--- src/rtl/fir_output_decimator_pkg.sv ---
// fir_output_decimator_pkg: width defaults and sizing helpers shared by the
// FIR output stage, so the filter, decimator and FIFO agree on word sizes.
package fir_output_decimator_pkg;

  localparam int DEF_DATA_IN_W    = 15;
  localparam int DEF_DATA_OUT_W   = 8;
  localparam int DEF_SHIFT        = 7;
  localparam int DEF_DEC_FACTOR   = 2;
  localparam int DEF_PRIME_CYCLES = 2;
  localparam int DEF_FIFO_DEPTH   = 4;

  // FIFO operation for one cycle, encoded as {push_accepted, pop_accepted}.
  typedef enum logic [1:0] {
    FIFO_HOLD = 2'b00,
    FIFO_POP  = 2'b01,
    FIFO_PUSH = 2'b10,
    FIFO_BOTH = 2'b11
  } fifo_op_e;

  // Ceiling log2; returns 0 for values of 0 or 1.
  function automatic int clog2(input int value);
    int result;
    int remaining;
    result    = 0;
    remaining = value - 1;
    while (remaining > 0) begin
      result++;
      remaining = remaining >> 1;
    end
    return result;
  endfunction

  // Number of bits needed to hold the values 0..value, never less than one.
  function automatic int bits_for(input int value);
    int width;
    width = clog2(value + 1);
    return (width < 1) ? 1 : width;
  endfunction

endpackage

--- src/rtl/fir_out_fifo.sv ---
// fir_out_fifo: synchronous first-word-fall-through FIFO for scaled FIR words.
// The head word is presented combinationally on rd_data whenever the FIFO holds
// data; an empty FIFO reads as zero. A push arriving while full is accepted only
// if a pop happens in the same cycle; otherwise it is ignored here and the
// caller decides what to do about the lost word.
module fir_out_fifo
  import fir_output_decimator_pkg::*;
#(
  parameter int DEPTH = DEF_FIFO_DEPTH,
  parameter int WIDTH = DEF_DATA_OUT_W
) (
  input  logic                   clock,
  input  logic                   reset,
  input  logic                   push,
  input  logic                   pop,
  input  logic [WIDTH-1:0]       wr_data,
  output logic [WIDTH-1:0]       rd_data,
  output logic                   full,
  output logic                   empty,
  output logic [clog2(DEPTH):0]  count
);

  localparam int PTR_W = clog2(DEPTH);
  localparam logic [PTR_W:0] FULL_COUNT = (PTR_W + 1)'(DEPTH);

  logic [WIDTH-1:0] mem [DEPTH];
  logic [PTR_W-1:0] wr_ptr;
  logic [PTR_W-1:0] rd_ptr;
  logic             push_ok;
  logic             pop_ok;
  fifo_op_e         op;

  assign full    = (count == FULL_COUNT);
  assign empty   = (count == '0);
  assign rd_data = empty ? '0 : mem[rd_ptr];

  // Qualify the requests: popping an empty FIFO is a no-op, and a full FIFO
  // only takes a new word when the head is leaving in the same cycle.
  always_comb begin
    pop_ok  = pop & ~empty;
    push_ok = push & (~full | pop_ok);
    op      = fifo_op_e'({push_ok, pop_ok});
  end

  // Pointers wrap naturally because DEPTH is a power of two; the occupancy
  // count is kept separately so full and empty are unambiguous.
  always_ff @(posedge clock or negedge reset) begin
    if (!reset) begin
      wr_ptr <= '0;
      rd_ptr <= '0;
      count  <= '0;
    end else begin
      case (op)
        FIFO_PUSH: begin
          wr_ptr <= wr_ptr + 1'b1;
          count  <= count + 1'b1;
        end
        FIFO_POP: begin
          rd_ptr <= rd_ptr + 1'b1;
          count  <= count - 1'b1;
        end
        FIFO_BOTH: begin
          wr_ptr <= wr_ptr + 1'b1;
          rd_ptr <= rd_ptr + 1'b1;
        end
        default: begin
          count <= count;
        end
      endcase
    end
  end

  // Storage has no reset: stale words are unreachable once the pointers clear.
  always_ff @(posedge clock) begin
    if (push_ok) begin
      mem[wr_ptr] <= wr_data;
    end
  end

endmodule

--- src/rtl/fir_output_decimator.sv ---
// fir_output_decimator: tail stage of the pipelined FIR. Drops the samples that
// come out while the filter pipeline is still filling, keeps one of every
// DEC_FACTOR samples after that, scales each kept word down by SHIFT bits with
// saturation to DATA_OUT_W bits, and queues the result in a small FWFT FIFO
// with a valid/ready handshake toward the consumer.
// Build option: define FIR_DEC_ROUND_EN for round-half-up scaling; leave it
// undefined for plain truncation. Saturation is always applied.
module fir_output_decimator
  import fir_output_decimator_pkg::*;
#(
  parameter int DATA_IN_W    = DEF_DATA_IN_W,
  parameter int DATA_OUT_W   = DEF_DATA_OUT_W,
  parameter int SHIFT        = DEF_SHIFT,
  parameter int DEC_FACTOR   = DEF_DEC_FACTOR,
  parameter int PRIME_CYCLES = DEF_PRIME_CYCLES,
  parameter int FIFO_DEPTH   = DEF_FIFO_DEPTH
) (
  input  logic                        clock,
  input  logic                        reset,
  input  logic [DATA_IN_W-1:0]        FIR_in,
  input  logic                        in_valid,
  output logic [DATA_OUT_W-1:0]       out_data,
  output logic                        out_valid,
  input  logic                        out_ready,
  output logic [clog2(FIFO_DEPTH):0]  fifo_count,
  output logic                        overflow
);

  localparam int PRIME_W = bits_for(PRIME_CYCLES);
  localparam int DEC_W   = bits_for(DEC_FACTOR - 1);
  localparam int SUM_W   = DATA_IN_W + 1;

  localparam logic [PRIME_W-1:0] PRIME_DONE = PRIME_W'(PRIME_CYCLES);
  localparam logic [DEC_W-1:0]   DEC_LAST   = DEC_W'(DEC_FACTOR - 1);
  localparam logic [SUM_W-1:0]   SAT_LIMIT  =
    {{(SUM_W - DATA_OUT_W){1'b0}}, {DATA_OUT_W{1'b1}}};

`ifdef FIR_DEC_ROUND_EN
  localparam logic [SUM_W-1:0] ROUND_ADD = SUM_W'(1) << (SHIFT - 1);
`else
  localparam logic [SUM_W-1:0] ROUND_ADD = '0;
`endif

  logic [PRIME_W-1:0]    prime_cnt;
  logic [DEC_W-1:0]      dec_cnt;
  logic                  primed;
  logic                  keep;
  logic [SUM_W-1:0]      sum;
  logic [SUM_W-1:0]      shifted;
  logic [DATA_OUT_W-1:0] scaled;
  logic                  scale_valid;
  logic [DATA_OUT_W-1:0] scale_data;
  logic                  fifo_full;
  logic                  fifo_empty;
  logic                  pop;

  assign out_valid = ~fifo_empty;
  assign pop       = out_valid & out_ready;

  // Keep decision and the scale/saturate datapath. The sum is one bit wider
  // than the input so the rounding offset can never wrap a large sample.
  always_comb begin
    primed  = (prime_cnt == PRIME_DONE);
    keep    = in_valid & primed & (dec_cnt == '0);
    sum     = {1'b0, FIR_in} + ROUND_ADD;
    shifted = sum >> SHIFT;
    scaled  = (shifted > SAT_LIMIT) ? '1 : shifted[DATA_OUT_W-1:0];
  end

  // Count accepted samples until the filter pipeline is full, then hold.
  always_ff @(posedge clock or negedge reset) begin
    if (!reset) begin
      prime_cnt <= '0;
    end else if (in_valid && !primed) begin
      prime_cnt <= prime_cnt + 1'b1;
    end
  end

  // Decimation phase; only advances on accepted samples once primed, so the
  // very first post-prime sample lands on phase zero and is kept.
  always_ff @(posedge clock or negedge reset) begin
    if (!reset) begin
      dec_cnt <= '0;
    end else if (in_valid && primed) begin
      dec_cnt <= (dec_cnt == DEC_LAST) ? '0 : dec_cnt + 1'b1;
    end
  end

  // Scale register: one cycle between the kept sample and its FIFO write.
  always_ff @(posedge clock or negedge reset) begin
    if (!reset) begin
      scale_valid <= 1'b0;
      scale_data  <= '0;
    end else begin
      scale_valid <= keep;
      if (keep) begin
        scale_data <= scaled;
      end
    end
  end

  // Sticky flag for a kept word that found the FIFO full with no pop to
  // make room; only reset clears it.
  always_ff @(posedge clock or negedge reset) begin
    if (!reset) begin
      overflow <= 1'b0;
    end else if (scale_valid && fifo_full && !pop) begin
      overflow <= 1'b1;
    end
  end

  fir_out_fifo #(
    .DEPTH (FIFO_DEPTH),
    .WIDTH (DATA_OUT_W)
  ) u_fifo (
    .clock   (clock),
    .reset   (reset),
    .push    (scale_valid),
    .pop     (pop),
    .wr_data (scale_data),
    .rd_data (out_data),
    .full    (fifo_full),
    .empty   (fifo_empty),
    .count   (fifo_count)
  );

endmodule

--- config.mk ---
export PLATFORM = ihp-sg13g2
export DESIGN_NAME = fir_output_decimator
export DESIGN_NICKNAME = d
export VERILOG_FILES = /design/src/rtl/fir_output_decimator_pkg.sv /design/src/rtl/fir_out_fifo.sv /design/src/rtl/fir_output_decimator.sv
export SDC_FILE = /design/constraint.sdc
export NUM_CORES = 1
export LEC_CHECK = 0
export BUFFER_PORTS_ARGS = -buffer_cell sg13g2_buf_2
export CAP_MARGIN = 20
export CELL_PAD_IN_SITES_DETAIL_PLACEMENT = 1
export CELL_PAD_IN_SITES_GLOBAL_PLACEMENT = 2
export CORE_MARGIN = 20
export CORE_UTILIZATION = 38
export CTS_CLUSTER_DIAMETER = 30
export CTS_CLUSTER_SIZE = 4
export DETAILED_ROUTE_END_ITERATION = 8
export GPL_TIMING_DRIVEN = 0
export PLACE_DENSITY = 0.86
export SLEW_MARGIN = 10
export SYNTH_ARGS = -nofsm -noshare
export SYNTH_HDL_FRONTEND = slang
export SYNTH_HIERARCHICAL = 1
export SYNTH_SLANG_ARGS = --single-unit
--- constraint.sdc ---
create_clock -name clock -period 1.4 [get_ports clock]
set_clock_uncertainty 0.15 [all_clocks]
set_input_delay 0 -clock clock [delete_from_list [all_inputs] [get_ports clock]]
set_output_delay 0 -clock clock [all_outputs]
set_load 0.01 [all_outputs]
## After elaboration in Yosys (flattened, before gate mapping)

Memories as Yosys holds them, arrays and structs flattened.
Cells that the tools add are included.

- Flip-flop bits (word level): 20
- Latch bits: 0
- Bits in writable memories: 32
- Bits in read-only memories: 0
- Bits of input ports: 19
- Word-level logic and storage cells: 46
- Memories kept: 1

Memory list:

| name | words | bits a word | read ports | clocked after memory_dff | write ports | RTL line | text |
|---|---|---|---|---|---|---|---|
| u_fifo.mem | 4 | 8 | 1 | 0 | 1 | fir_out_fifo.sv:26 | `logic [WIDTH-1:0] mem [DEPTH];` |

- Add/sub/neg operators: 6
- Multipliers: 0
- Divide/modulo/power cells: 0
- $lt $le $gt $ge: 1
- Eq/ne operators: 5
- Shift-type cells: 0
- Multiplexer cells: 6
- Bitwise logic cells: 9
- Reductions and logical operators: 10

Operator list:

| kind | count |
|---|---|
| $mux W8 | 2 |
| $gt A8 B8 Y1 const B | 1 |
| $add A2 B1 Y2 const B | 3 |
| $eq A2 B2 Y1 const B | 3 |
| $pmux W3 S2 | 1 |
| $and A1 B1 Y1 | 5 |
| $logic_and A1 B1 Y1 | 4 |
| $reduce_or A2 Y1 | 2 |
| $add A3 B1 Y3 const B | 1 |
| $eq A3 B3 Y1 const B | 1 |
| $logic_not A3 Y1 | 1 |
| $mux W1 | 3 |
| $not A1 Y1 | 3 |
| $sub A3 B1 Y3 const B | 1 |
| $eq A2 B1 Y1 const B | 1 |
| $logic_not A1 Y1 | 2 |
| $reduce_bool A2 Y1 | 1 |
| $add A1 B1 Y1 const B | 1 |
| $or A1 B1 Y1 | 1 |

## Logic depth before layout (Yosys ltp)

Gate-level depths: netlist of the first run.

- Depth in word-level cells: 8
- Gate-level depth with buffers: 9
- Gate-level depth less buffers: 6

## By module

Netlist of the first run, hierarchy kept.

By module, submodules not included:

| module | instances | cells an instance | area each (µm²) | sequential area each (µm²) |
|---|---|---|---|---|
| fir_out_fifo | 1 | 137 | 3470.9 | 1910.6 |
| fir_output_decimator | 1 | 34 | 929.0 | 636.9 |

## Worst setup path after synthesis of the first run

Ideal clock, no wire load.

- Kind: register to register
- Start: register u_fifo.count[0]
- End: memory u_fifo/mem[1][0] (netlist bit)
- Setup time: 0.122 ns
- Arrival time: 1.249 ns
- Required time: 1.128 ns
- Setup slack: -0.121 ns
- Stages on the path, launching flop included: 10
- Path through: dfrbpq_1 -> nor3_1 -> buf_2 -> nor2b_1 -> buf_16 -> nor2b_2 -> a21oi_2 -> nor2b_2 -> buf_8 -> mux2_1

- Word-level cells in the longest chain between the ends: 8

RTL lines:

| element | RTL line | text |
|---|---|---|
| from (decl) | fir_out_fifo.sv:20 | `output logic [clog2(DEPTH):0] count` |
| from (signal assigned) | fir_out_fifo.sv:56 | `count <= count + 1'b1;` |
| from (signal assigned) | fir_out_fifo.sv:60 | `count <= count - 1'b1;` |
| from (signal assigned) | fir_out_fifo.sv:67 | `count <= count;` |
| $logic_not A3 Y1 | fir_out_fifo.sv:34 | `assign empty = (count == '0);` |
| named net fifo_empty | fir_output_decimator.sv:54 | `logic fifo_empty;` |
| $not A1 Y1 | fir_output_decimator.sv:57 | `assign out_valid = ~fifo_empty;` |
| $and A1 B1 Y1 | fir_output_decimator.sv:58 | `assign pop = out_valid & out_ready;` |
| named net pop | fir_output_decimator.sv:55 | `logic pop;` |
| $and A1 B1 Y1 | fir_out_fifo.sv:40 | `pop_ok = pop & ~empty;` |
| $or A1 B1 Y1 | fir_out_fifo.sv:41 | `push_ok = push & (~full \| pop_ok);` |
| $and A1 B1 Y1 | fir_out_fifo.sv:41 |  |
| $mux W1 | fir_out_fifo.sv:75 | `if (push_ok) begin` |
| $mux W1 (implied by the code) | fir_out_fifo.sv:76 | `mem[wr_ptr] <= wr_data;` |
| to (decl) | fir_out_fifo.sv:26 |  |

The timed path passes the listed nets, and every way through them passes these cells.

## Worst setup path after layout of the first run

- Start: register u_fifo.count[1]
- End: memory u_fifo/mem[2][7] (netlist bit)

Same word-level chain as after synthesis.

==> results of run 1 <==
## power by group
part           internal (mW)  switching (mW)  total [mW]
Combinational           1.11           0.669        1.78
Clock                  0.270           0.335       0.605
Sequential              2.95           0.298        3.25
## stage by stage
| stage | TNS [ns] | cell area, um^2 |
|---|---|---|
| 4_1_cts | -1.254 | 5474 |
| 5_1_grt | 0 | 5431 |
| 3_3_place_gp | -4.903 | 4850 |
| 6_report | 0 | 5431 |
| 2_1_floorplan | 0 | 4632 |
| 3_5_place_dp | -24.35 | 4930 |
## worst max-delay path, stage by stage, from the launching register on
cell and delay, ns:
dfrbpq_2 0.20, nor3_2 0.14, buf_8 0.12, nor2b_2 0.04, nor2b_2 0.08, nand2_2 0.08
and3_1 0.12, buf_8 0.10, mux2_1 0.14
## worst max-delay path by stage
stage	from	to	slack, ns	depth (start not counted)
final	u_fifo/count[1]$_DFFE_PN0P_	u_fifo/mem[2][7]$_DFFE_PP_	0.10	8
after global routing	scale_valid$_DFF_PN0_	u_fifo/mem[1][7]$_DFFE_PP_	0.01	7
after CTS	u_fifo/count[1]$_DFFE_PN0P_	u_fifo/mem[2][7]$_DFFE_PP_	-0.06	11
after detailed placement	u_fifo/count[0]$_DFFE_PN0P_	u_fifo/mem[0][1]$_DFFE_PP_	-0.72	12
after global placement	u_fifo/count[2]$_DFFE_PN0P_	u_fifo/mem[0][7]$_DFFE_PP_	-0.17	9
after floorplan	u_fifo/count[2]$_DFFE_PN0P_	u_fifo/mem[1][0]$_DFFE_PP_	0.01	9
## area by class of cell
class                   instances  share of cell area [%]
inverters                       3                  0.3341
clock inverters                 4                  0.4009
flip-flops and latches         52                   47.01
clock buffers                  12                   2.807
plain buffers                   8                   3.007
repair buffers                 69                   11.99
multi-input cells             105                   30.17
tie cells                      32                   4.277
## sequential cells by signal (all words and copies together) (netlist names)
signal         count
u_fifo/count       3
u_fifo/wr_ptr      2
overflow           1
u_fifo/rd_ptr      2
scale_valid        1
prime_cnt          2
dec_cnt            1
scale_data         8
u_fifo/mem        32
## metal layers
layer / vias up / track usage, % / routed length, um
Metal2: 722 / 13.21 / 4376
Metal3: 12 / 7.937 / 3211
Metal4: 0 / 0 / 108
Metal5: - / 0 / 0
Metal1: 845 / - / -
## placed cells by master, fill, tap and decap left out, drive strengths merged, types with 5 or more instances in the layout
cell / instances
buf: 80
dfrbpq: 52
mux2: 41
tiehi: 32
nor2b: 13
dlygate4sd3: 9
mux4: 8
inv: 7
nor2: 7
nand2: 6
xnor2: 5
## timing repair
action / 4_1_cts / 5_1_grt
setup buffers: 25 / 9
cloned: 0 / 0
pin swaps: 2 / 1
resized for setup: 17 / 4
hold buffers: 9 / 0
endpoints found under the hold margin: 12 / 0
setup endpoints to repair: 48 / 42
## cell families after synthesis
group	Yosys count	share of synthesized area [%]
xor+xnor	7	2.309
compound gates	7	1.607
simple gates	42	9.196
other cells	1	0.1649
mux	49	23.88
buf+inv	13	4.948
flops	52	57.90
==> results.cfg, run 1 <==
[floorplan]
start_util_pct = 40.28
ios = 32
tap_cells = 0
die_height_um = 147.6
rows = 27
coreArea_um2 = 10920
die_area_um2 = 21790
fp.dieW_um = 147.6

[global_routing]
grt_max_degree = 9
grt_usage_pct = 5.127
antenna_found_initial = 0
grt_pass1_wl_um = 12120
grt_pass1_vias = 1732
grt_overflow_total = 0

[power_and_ir_drop]
totalPowerFinal_mw = 5.632
p_per_area_nw_per_um2 = 1037
vdd_ir_drop_max_uv = 13290
p_leak_nw = 354.5

[place]
port_buffers = 24
dp.cells = 237
hpwl_um = 5096
pre_cts_slack_ns = -0.7157
place_congestion = 0.4775

[synth]
synth_common_cells = 52 x dfrbpq_1, 40 x mux2_1, 11 x nor2b_1
synth_area_leader_cell = dfrbpq_1
ys.flop_type = dfrbpq_1
synth_top_area_share_pct = 57.90
synth-seq-cells = 52
synthCells = 171
synth_cell_type_count = 32
yosysMostFrequentCell = dfrbpq_1
yosys-top-cells-area = dfrbpq_1 58%, mux2_1 16%, mux4_1 6.9%, nor2b_1 2.3%, buf_8 2.1%
yosys_warnings = 4
syn_area_per_cell_um2 = 25.73
synthesis.area_um2 = 4400
seq_area_frac_synth_pct = 57.90

[route]
first_iter_violations = 75
viasPerCell = 5.540
drtPass1Iterations = 5
drtAntennaViolNets = 0
route.detailed.drc = 0
route.vias.total = 1579
drt-total-wl_um = 7696
wl_per_cell_um = 27.00

[layout]
drive_above_1_share_pct = 20.00
diodes = 0
stdcell_count = 285
postLayoutCoreUtil_pct = 49.71
final_nets = 299
n_fill_cell = 691
areaGrowthSynthToFinish_pct = 23.42
seq_area_um2 = 2553
multi_input_area_um2 = 1638

[timing]
final.period_utilization_pct = 92.80
slew_viol_final = 0
drv_fanout = 0
fmax_mhz = 769.7
hold_viol_final = 0
finalCriticalPeriod_ns = 1.299
rsz0062_at_grt = false
layout_setup_ws_ns = 0.1008
holdWs_ns = 0.02237
slew_headroom_pct = 89.81
final-setup-viol-count = 0
worstMarginPinSlew_ns = 0.2556

[min_path]
min_path_type = primary input to asynchronous set/reset pin

[worst_setup_path]
arrival_ns = 1.27
rr_endpoint = u_fifo/mem[2][7]$_DFFE_PP_
crit_type = flop to flop
rr_worst_depth = 8
critPathLaunchType = flop
r2r_start = u_fifo/count[1]$_DFFE_PN0P_
endpoint_kind = flop
worstPathRequired_ns = 1.37
rrSetupSlack_ns = 0.10
crit_path_max_fanout = 8

[cts]
cts_tree = built
cts_buffers = 9
clock_latency_ns = 0.24
cts-root-buf = buf_4
clock-sinks = 52
htreeDepth = 3
clk_pin_slew_ns = 0.05
clockBufferDepth = 2

[run]
drv_cap = 0

[outcome]
outcome = finished, final reports clean
Power figures use the tool's default switching activity.
==> inputs of run 2 (changes only) <==
--- a/config.mk
+++ b/config.mk
@@ -10,12 +10,12 @@
 export CELL_PAD_IN_SITES_DETAIL_PLACEMENT = 1
 export CELL_PAD_IN_SITES_GLOBAL_PLACEMENT = 2
 export CORE_MARGIN = 20
-export CORE_UTILIZATION = 38
+export CORE_UTILIZATION = 30
 export CTS_CLUSTER_DIAMETER = 30
 export CTS_CLUSTER_SIZE = 4
 export DETAILED_ROUTE_END_ITERATION = 8
 export GPL_TIMING_DRIVEN = 0
-export PLACE_DENSITY = 0.86
+export PLACE_DENSITY = 0.72
 export SLEW_MARGIN = 10
 export SYNTH_ARGS = -nofsm -noshare
 export SYNTH_HDL_FRONTEND = slang
==> results.cfg, run 2 (synthesis gave the netlist of run 1 again) <==
[timing]
fmax_mhz = 744.0
tns_ns = 0
hold_viol_final = 0
slew_viol_final = 0
worstMarginPinSlew_ns = 0.2776
rsz0062_at_grt = true
final.period_utilization_pct = 96.01
finalCriticalPeriod_ns = 1.344
layout_setup_ws_ns = 0.05589
drv_fanout = 0
final-setup-viol-count = 0
slew_headroom_pct = 88.93

[route]
first_iter_violations = 48
route.detailed.drc = 0
viasPerCell = 5.369
drt-total-wl_um = 7701
drtPass1Iterations = 4
route.vias.total = 1541
drtAntennaViolNets = 0
wl_per_cell_um = 26.83

[cts]
clock-sinks = 52
cts_tree = built
clk_pin_slew_ns = 0.05
cts_buffers = 9
htreeDepth = 3
clockBufferDepth = 2
cts-root-buf = buf_4
clock_latency_ns = 0.24

[place]
hpwl_um = 5137
pre_cts_slack_ns = -0.6955
place_congestion = 0.4821
placedInstanceArea_um2 = 4930
port_buffers = 24

[floorplan]
tap_cells = 0
rows = 31
die_height_um = 161.1
coreArea_um2 = 14120
ios = 32
fp.dieW_um = 161.1
die_area_um2 = 25950
start_util_pct = 31.17

[worst_setup_path]
crit_path_max_fanout = 8
cp_cell_sequence = nor3_2 -> buf_2 -> nor2b_2 -> buf_8 -> nor2b_2 -> a21oi_2 -> and2_1 -> buf_8 -> mux2_1
arrival_ns = 1.31
endpoint_kind = flop
critPathMaxStageDelay_ns = 0.21
critPathLaunchType = flop
crit_slowest_cell = dfrbpq_2
crit_type = flop to flop
worstPathRequired_ns = 1.37

[global_routing]
grt_pass1_wl_um = 11780
grt_pass1_vias = 1741
antenna_found_initial = 0
grt_overflow_total = 0
grt_max_degree = 9
grt_usage_pct = 4.192

[power_and_ir_drop]
p_int_mw = 4.323
swShare_pct = 22.68
p_switching_mw = 1.268
clkPwrFrac_pct = 10.6
seqPwrFrac_pct = 57.9
p_leak_nw = 552.1
pwr-share-comb_pct = 31.5
p_per_area_nw_per_um2 = 1025
vdd_ir_drop_max_uv = 4760

[layout]
final_cell_mix = 49 x dfrbpq_1, 40 x mux2_1, 37 x buf_1
fin_area_um2 = 5456
reg_top3 = u_fifo/mem x32, scale_data x8, u_fifo/count x3
regMostFlops = u_fifo/mem
largest_reg_flops = 32
diodes = 0
drive_above_1_share_pct = 20.21
areaGrowthSynthToFinish_pct = 24.00
mostFrequentLayoutCell = dfrbpq_1
final_nets = 302

[outcome]
outcome = finished, final reports clean

[min_path]
min_path_type = primary input to flop

[run]
drv_cap = 0
[run 2: area by class of cell]
type	count	area [um^2]
inverters	3	18.14
clock inverters	4	21.77
flip-flops and latches	52	2553
fillers	941	8662
tie cells	32	232.2
multi-input cells	105	1638
clock buffers	11	145.2
repair buffers	71	675.0
plain buffers	9	172.4
[run 2: worst max-delay path: cells and delay by family (launching register included)]
kind | cells | cell delay, ns
flops | 1 | 0.21
buf+inv | 3 | 0.30
simple gates | 4 | 0.35
compound gates | 1 | 0.10
mux | 1 | 0.13
[run 2: power groups by stage]
stage / clock [mW] / combinational [mW] / sequential (mW)
after floorplan: 0 / 1.21 / 3.20
after global placement: 0 / 1.55 / 3.30
after detailed placement: 0 / 1.66 / 3.28
after CTS: 0.613 / 1.87 / 3.25
after global routing: 0.671 / 1.93 / 3.30
final: 0.594 / 1.76 / 3.24
[run 2: final timing paths]
path                       cells past startpoint                           end                        start  slack [ns]
max                                            9    u_fifo/mem[3][2]$_DFFE_PP_  u_fifo/count[0]$_DFFE_PN0P_        0.06
min                                            6  u_fifo/wr_ptr[1]$_DFFE_PN0P_                    out_ready         0.1
max reg2reg                                    9    u_fifo/mem[3][2]$_DFFE_PP_  u_fifo/count[0]$_DFFE_PN0P_        0.06
min reg2reg                                    2          overflow$_DFFE_PN0P_         overflow$_DFFE_PN0P_        0.14
max in group asynchronous                      4          overflow$_DFFE_PN0P_                        reset        0.34
min in group asynchronous                      2     scale_data[7]$_DFFE_PN0P_                        reset        0.14
[run 2: per-stage QoR]
| stage | instances | util, % | power (mW) | hold slack (ns) |
|---|---|---|---|---|
| after global routing | 287 | 38.65 | 5.903 | 0.1000 |
| after CTS | 283 | 38.74 | 5.732 | 0.08697 |
| after global placement | 226 | 34.35 | 4.846 | 0.03918 |
| after detailed placement | 237 | 34.92 | 4.936 | 0.01923 |
| final | 287 | 38.65 | 5.592 | 0.09697 |
| after floorplan | 202 | - | 4.413 | -0.05299 |
[run 2: routing by layer]
metal   track usage, %  vias up  part of all wire (%)  wire length (um)
Metal1               -      849                     -                 -
Metal3           5.989       14                    40              3113
Metal4               0        0                  0.60                46
Metal2           11.45      678                    59              4541
Metal5               0        -                     0                 0
[run 2: timing repair]
action	CTS	global route
resized for setup	17	2
hold buffers	10	0
gates cloned	0	0
setup endpoints to repair	46	43
pin swaps	1	1
endpoints found under the hold margin	12	0
setup buffers	23	8
==> inputs of run 3 (changes only) <==
--- a/config.mk
+++ b/config.mk
@@ -14,7 +14,6 @@
 export CTS_CLUSTER_DIAMETER = 30
 export CTS_CLUSTER_SIZE = 4
 export DETAILED_ROUTE_END_ITERATION = 8
-export GPL_TIMING_DRIVEN = 0
 export PLACE_DENSITY = 0.72
 export SLEW_MARGIN = 10
 export SYNTH_ARGS = -nofsm -noshare
==> results.cfg, run 3 (synthesis gave the netlist of run 1 again) <==
[route]
drtAntennaViolNets = 0
viasPerCell = 5.463
drt-total-wl_um = 6895
route.detailed.drc = 0
route.vias.total = 1415
first_iter_violations = 59
wl_per_cell_um = 26.62
drtPass1Iterations = 4

[global_routing]
grt_pass1_vias = 1619
grt_max_degree = 9
antenna_found_initial = 0
grt_overflow_total = 0
grt_pass1_wl_um = 11110
grt_usage_pct = 3.887

[floorplan]
die_area_um2 = 25950
rows = 31
start_util_pct = 31.17
die_height_um = 161.1
fp.dieW_um = 161.1
tap_cells = 0
ios = 32
coreArea_um2 = 14120

[layout]
areaGrowthSynthToFinish_pct = 17.81
reg_top3 = u_fifo/mem x32, scale_data x8, u_fifo/count x3
mostFrequentLayoutCell = dfrbpq_1
drive_above_1_share_pct = 20.08
regMostFlops = u_fifo/mem
final_nets = 274
diodes = 0
largest_reg_flops = 32
final_cell_mix = 50 x dfrbpq_1, 40 x mux2_1, 32 x tiehi
fin_area_um2 = 5184

[place]
placedInstanceArea_um2 = 4835
port_buffers = 24
place_congestion = 0.4841
hpwl_um = 4965

[cts]
cts_setup_buffers = 0
cts-root-buf = buf_4
clockBufferDepth = 2
clock-sinks = 52
htreeDepth = 3
clk_pin_slew_ns = 0.05
cts_tree = built
clock_latency_ns = 0.23
cts_buffers = 9

[min_path]
min_path_type = primary input to flop

[worst_setup_path]
arrival_ns = 1.31
critPathMaxStageDelay_ns = 0.38
critPathLaunchType = flop
crit_path_max_fanout = 4
worstPathRequired_ns = 1.37
cp_cell_sequence = nand3b_1 -> nor2_2 -> mux2_1 -> dlygate4sd3_1
crit_type = flop to flop
endpoint_kind = flop
crit_slowest_cell = dlygate4sd3_1

[timing]
hold_viol_final = 0
slew_viol_final = 0
tns_ns = 0
drv_fanout = 0
slew_headroom_pct = 89.19
fmax_mhz = 743.7
final-setup-viol-count = 0
finalCriticalPeriod_ns = 1.345
final.period_utilization_pct = 96.05
rsz0062_at_grt = false
worstMarginPinSlew_ns = 0.2710

[outcome]
outcome = finished, final reports clean

[run]
drv_cap = 0

[power_and_ir_drop]
vdd_ir_drop_max_uv = 5151
p_leak_nw = 568.5
p_per_area_nw_per_um2 = 1047
totalPowerFinal_mw = 5.427
run 3: cell count changes in the layout (fill, tap and decap cells not counted), sizes merged:
| cell | change |
|---|---|
| buf | -29 |
| dlygate4sd3 | +1 |
run 3: routing by layer:
layer   track usage [%]  vias to the layer above  routed length [um]
Metal1                -                      789                   -
Metal2            10.01                      624                3932
Metal3            6.016                        2                2955
Metal4                0                        0                   7
Metal5                0                        -                   0
run 3: worst max-delay path, delay by kind of cell (launching register included):
family | cells | cell delay [ns]
flops | 1 | 0.21
simple gates | 2 | 0.31
mux | 1 | 0.18
buf+inv | 1 | 0.38
run 3: worst paths after layout:
path | start | endpoint | slack, ns | cells past startpoint
worst min register to register | overflow$_DFFE_PN0P_ | overflow$_DFFE_PN0P_ | 0.14 | 2
min in group asynchronous | reset | prime_cnt[0]$_DFFE_PN0P_ | 0.20 | 2
worst max register to register | prime_cnt[0]$_DFFE_PN0P_ | scale_data[4]$_DFFE_PN0P_ | 0.06 | 4
worst min-delay path | out_ready | u_fifo/wr_ptr[1]$_DFFE_PN0P_ | 0.03 | 5
max in group asynchronous | reset | scale_data[1]$_DFFE_PN0P_ | 0.56 | 3
worst max-delay path | prime_cnt[0]$_DFFE_PN0P_ | scale_data[4]$_DFFE_PN0P_ | 0.06 | 4
run 3: what timing repair did:
action,4_1_cts,5_1_grt
endpoints found under the hold margin,16,0
resized for setup,0,1
setup endpoints to repair,0,5
hold buffers,11,0
run 3: final cells by class:
type                       instances  area (um^2)
fill                             943         8934
tie                               32        232.2
multi-input combinational        105         1631
clock buffer                      11        145.2
timing repair buffer              52        584.2
sequential                        52         2551
inverter                           3        18.14
clock inverter                     4        21.77
run 3: through the flow:
step                      std cells  hold WS [ns]  setup slack (ns)  utilization, %
after global placement          233       0.03867            0.1605           34.25
after CTS                       259       0.01623           0.05345           36.70
after global routing            259       0.02356          0.001863           36.72
after detailed placement        233       0.04160            0.1577           34.25
after floorplan                 202      -0.05299           0.01040               -
final                           259       0.03103           0.05531           36.72
run 3: where the power goes:
part | switching, mW | internal (mW)
Combinational | 0.527 | 1.00
Clock | 0.335 | 0.262
Sequential | 0.352 | 2.95
Total | 1.21 | 4.21
